--- src/rtl/rps_match_engine.sv ---
// Best-of-N stone/paper/scissors match controller.
// It scores one handshaked move pair per round and declares a match winner.
module rps_match_engine #(
    parameter int WIN_TARGET = 3,
    parameter int MAX_ROUNDS = 9,
    parameter int SCORE_W    = 4,
    parameter int RND_W      = 4
) (
    input  logic               clk,
    input  logic               rst_n,
    input  logic               ena,
    input  logic [1:0]         p1_move,
    input  logic [1:0]         p2_move,
    input  logic               move_valid,
    output logic               move_ready,
    input  logic               new_match,
    output logic               round_valid,
    output logic [1:0]         round_result,
    output logic [SCORE_W-1:0] p1_score,
    output logic [SCORE_W-1:0] p2_score,
    output logic [RND_W-1:0]   round_count,
    output logic [3:0]         last_moves,
    output logic               match_done,
    output logic [1:0]         match_winner
);

    localparam logic [1:0] IDLE = 2'd0;
    localparam logic [1:0] EVAL = 2'd1;
    localparam logic [1:0] DONE = 2'd2;

    localparam logic [1:0] RES_TIE = 2'b00;
    localparam logic [1:0] RES_P1  = 2'b01;
    localparam logic [1:0] RES_P2  = 2'b10;
    localparam logic [1:0] RES_INV = 2'b11;

    localparam logic [SCORE_W-1:0] WIN_T = SCORE_W'(WIN_TARGET);
    localparam logic [RND_W-1:0]   MAX_R = RND_W'(MAX_ROUNDS);

    logic [1:0]         state;
    logic               handshake;
    logic [1:0]         eval_p1;
    logic [1:0]         eval_p2;
    logic [1:0]         eval_result;
    logic [SCORE_W-1:0] p1_next;
    logic [SCORE_W-1:0] p2_next;
    logic [RND_W-1:0]   rc_next;
    logic               eval_done;
    logic [1:0]         final_winner;

    assign move_ready = rst_n & ena & (state == IDLE);
    assign handshake  = move_valid & move_ready;

    // The round is judged from the latched pair, so EVAL never depends on live inputs.
    always_comb begin
        eval_p1     = last_moves[3:2];
        eval_p2     = last_moves[1:0];
        eval_result = RES_P2;
        if (eval_p1 == 2'b11 || eval_p2 == 2'b11)
            eval_result = RES_INV;
        else if (eval_p1 == eval_p2)
            eval_result = RES_TIE;
        else if ((eval_p1 == 2'b00 && eval_p2 == 2'b10) ||
                 (eval_p1 == 2'b01 && eval_p2 == 2'b00) ||
                 (eval_p1 == 2'b10 && eval_p2 == 2'b01))
            eval_result = RES_P1;

        p1_next = p1_score + {{(SCORE_W-1){1'b0}}, (eval_result == RES_P1)};
        p2_next = p2_score + {{(SCORE_W-1){1'b0}}, (eval_result == RES_P2)};
        rc_next = round_count + {{(RND_W-1){1'b0}}, (eval_result != RES_INV)};

        eval_done = (p1_next == WIN_T) || (p2_next == WIN_T) || (rc_next == MAX_R);

        // A player at the target outranks the score comparison used on round-limit exit.
        final_winner = 2'b00;
        if (p1_next == WIN_T)
            final_winner = 2'b01;
        else if (p2_next == WIN_T)
            final_winner = 2'b10;
        else if (p1_next > p2_next)
            final_winner = 2'b01;
        else if (p2_next > p1_next)
            final_winner = 2'b10;
    end

    always_ff @(posedge clk) begin
        if (!rst_n) begin
            state        <= IDLE;
            round_valid  <= 1'b0;
            round_result <= '0;
            p1_score     <= '0;
            p2_score     <= '0;
            round_count  <= '0;
            last_moves   <= '0;
            match_done   <= 1'b0;
            match_winner <= '0;
        end else if (ena) begin
            if (new_match) begin
                // last_moves is deliberately kept across a match clear.
                state        <= IDLE;
                round_valid  <= 1'b0;
                round_result <= '0;
                p1_score     <= '0;
                p2_score     <= '0;
                round_count  <= '0;
                match_done   <= 1'b0;
                match_winner <= '0;
            end else begin
                case (state)
                    IDLE: begin
                        round_valid <= 1'b0;
                        if (handshake) begin
                            last_moves <= {p1_move, p2_move};
                            state      <= EVAL;
                        end
                    end
                    EVAL: begin
                        round_valid  <= 1'b1;
                        round_result <= eval_result;
                        p1_score     <= p1_next;
                        p2_score     <= p2_next;
                        round_count  <= rc_next;
                        if (eval_done) begin
                            state        <= DONE;
                            match_done   <= 1'b1;
                            match_winner <= final_winner;
                        end else begin
                            state <= IDLE;
                        end
                    end
                    DONE: begin
                        round_valid <= 1'b0;
                    end
                    default: begin
                        state <= IDLE;
                    end
                endcase
            end
        end
    end

endmodule

--- config.mk ---
export PLATFORM = ihp-sg13g2
export DESIGN_NAME = rps_match_engine
export DESIGN_NICKNAME = d
export VERILOG_FILES = /design/src/rtl/rps_match_engine.sv
export SDC_FILE = /design/constraint.sdc
export NUM_CORES = 1
export LEC_CHECK = 0
export ABC_AREA = 0
export BUFFER_PORTS_ARGS = -buffer_cell sg13g2_buf_2
export CORE_MARGIN = 20
export CORE_UTILIZATION = 60
export CTS_CLUSTER_SIZE = 8
export DETAILED_ROUTE_END_ITERATION = 12
export HOLD_SLACK_MARGIN = 0.06
export PLACE_DENSITY = 0.94
export SLEW_MARGIN = 10
export SYNTH_ARGS = -nofsm -noshare
export SYNTH_HDL_FRONTEND = slang
export SYNTH_SLANG_ARGS = --single-unit
--- constraint.sdc ---
create_clock -name clk -period 2.5 [get_ports clk]
set_input_delay 0.375 -clock clk [delete_from_list [all_inputs] [get_ports clk]]
set_output_delay 0.375 -clock clk [all_outputs]
set_load 0.01 [all_outputs]
==> out/metrics.cfg <==
[run]
maxCapViolCount=0

[timing]
final.min_clock_period_ps=1510
finalCritPeriodShare_pct=60.4
tightest_slew_ps=438
hold_viol=0
drv_fanout=0
clock.fmax_mhz=662
hold_slack_ps=307
drv_slew=0
slew_headroom_pct=82.5
fin_ws_ps=989
tns_ps=0
rsz0062_at_grt=false
finClkSkew_ps=8.35
setup_viol=0

[outcome]
status=complete, no violations

[cts]
clk_latency_ps=200
hold_buffers=0
cts_tree=built
post-cts-setup-buffer-count=0
cts_root_buf=buf_4
clockBufferDepth=2
htree_num_levels=2
cts_made_buffers=5
clock-sinks=24
path_clk_slew_ps=50
post_cts_resize_count=0

[layout]
final_cells=300
area_delta_synth_final_pct=15.4
n_fill_cell=242
mostFrequentLayoutCells=31 x buf_2, 24 x dfrbpq_1, 24 x tiehi, 23 x a21oi_1
layout_commonest_cell=buf_2
nets=311
finalInstanceArea_mm2=0.00371
n_antenna_cell=0
drive_gt1_share_pct=14.3
fin_util_pct=74.8

[placement]
gp_congestion=0.505
place_ws_ps=1020
dpl_cell_area_mm2=0.00364
numPlacedInstances=295
portBuffers=31
hpwlAfterDp_mm=5.01

[worst_setup_path]
r2r_slack_ps=990
critPathBufInv=1
path_common_cell=nand3_1
crit_slowest_cell=dfrbpq_1
setup.worst_path.end_class=register
cp_max_fo=8
critPathLaunchType=register
crit_path_cell_trace=nor2_2, a22oi_1, buf_1, a21o_2, nand3_1, nand2_2, nand3_1, a21oi_1, a21o_1
critPathRequiredTime_ps=2590
critical_path_class=reg -> reg
max_stage_delay_ps=260
arrival_ps=1600
crit_family=simple AND/OR/NAND/NOR gates

[floorplanning]
start_util_pct=64.8
coreArea_mm2=0.00496
io_pins=32
num_tap_cells=0
die_h_um=113
die_x_um=113
rows=18
die-area_mm2=0.0128

[global_route]
grt_overflow_total=0
antenna_found_initial=0
grt_pass1_vias=1745
grt_pass1_wl_mm=10.3
grt_max_degree=9
track_usage_pct=7.27

[power_and_ir_drop]
power_leakage_nw=94.7
total_power_mw=0.722
ir_worst_vdd_v=0.00156
p_per_area_mw_per_mm2=195

[synthesis]
ys.flop_type=dfrbpq_1
ys_types=34
ys_warn_count=1
synthCells=239
seq_area_frac_synth_pct=36.6
ys_ff_latch=24
syn-cell-area_mm2=0.00322
syn_area_per_cell_um2=13.5

[detailed_routing]
drc=0
dr.pass1.iters=4
drtAntennaViolNets=0
via_count=1814
wl_per_cell_um=21.4
routed_wl_mm=6.41
drt_iter0_drc=140
vias_per_cell=6.05

[min_path]
hold_class=reg -> reg

[state kept, by name, indices dropped and copies added (netlist names)]
name and count:
round_valid 1, round_result 2, p2_score 4, match_done 1
p1_score 4, round_count 4, state 2, last_moves 4
match_winner 2
[cells in the mapped netlist, types with 2 or more instances]
cell | count | area share, %
nand2b_1 | 6 | 1.7
dfrbpq_1 | 24 | 37
and3_1 | 3 | 1.2
or2_1 | 2 | 0.56
nor2_1 | 22 | 5.0
o21ai_1 | 22 | 6.2
nor2b_1 | 9 | 2.5
buf_1 | 9 | 2.0
a221oi_1 | 3 | 1.4
and2_1 | 6 | 1.7
a22oi_1 | 12 | 4.0
nand3_1 | 9 | 2.5
inv_1 | 15 | 2.5
buf_4 | 3 | 1.4
and4_1 | 2 | 0.90
a21oi_1 | 23 | 6.5
nand4_1 | 7 | 2.4
nor2_2 | 2 | 0.68
xnor2_1 | 6 | 2.7
xor2_1 | 5 | 2.3
nand2_1 | 18 | 4.1
a21o_1 | 9 | 3.6
nor3_1 | 11 | 3.1
[path summary, 6_finish.rpt]
path	from	end	cells past startpoint
hold reg to reg	round_result[0]$_SDFFE_PN0P_	round_result[0]$_SDFFE_PN0P_	2
setup / recovery	last_moves[1]$_SDFFE_PN0P_	match_winner[1]$_SDFFE_PN0P_	9
hold / removal	round_result[0]$_SDFFE_PN0P_	round_result[0]$_SDFFE_PN0P_	2
setup reg to reg	last_moves[1]$_SDFFE_PN0P_	match_winner[1]$_SDFFE_PN0P_	9
[kinds of logic after synthesis]
logic type	after synthesis	synth area share, %
buffers and inverters	29	6.94
other	1	0.226
xor gates and xnor gates	11	4.96
AOI/OAI and AO/OA	71	22.5
muxes	1	0.564
DFF	24	36.6
and+or+nand+nor	102	28.2
[worst min-delay path, cell delays in order, from the launching register on]
cell and delay [ps]:
dfrbpq_1 180, nand2_1 40, a21oi_1 50
[area by class of cell]
class	count	area [µm²]	area share (%)
Multi-Input combinational cell	185	1810	48.8
Sequential cell	24	1180	31.7
Timing Repair Buffer	47	397	10.7
Tie cell	24	174	4.69
Inverter	15	81.6	2.20
Clock buffer	5	72.6	1.96
[layer usage]
layer	track usage [%]	vias up	routed length (µm)
Metal2	19.3	787	3250
Metal5	0.0871	-	40
Metal3	10.5	75	2690
Metal4	0.420	3	429
Metal1	-	949	-
[power by group]
part           switching, mW  internal [mW]  total, mW
Combinational         0.0272         0.0153     0.0425
Sequential           0.00196          0.521      0.523
Clock                 0.0829         0.0738      0.157
Note: power is estimated with default switching activity, not from simulation.
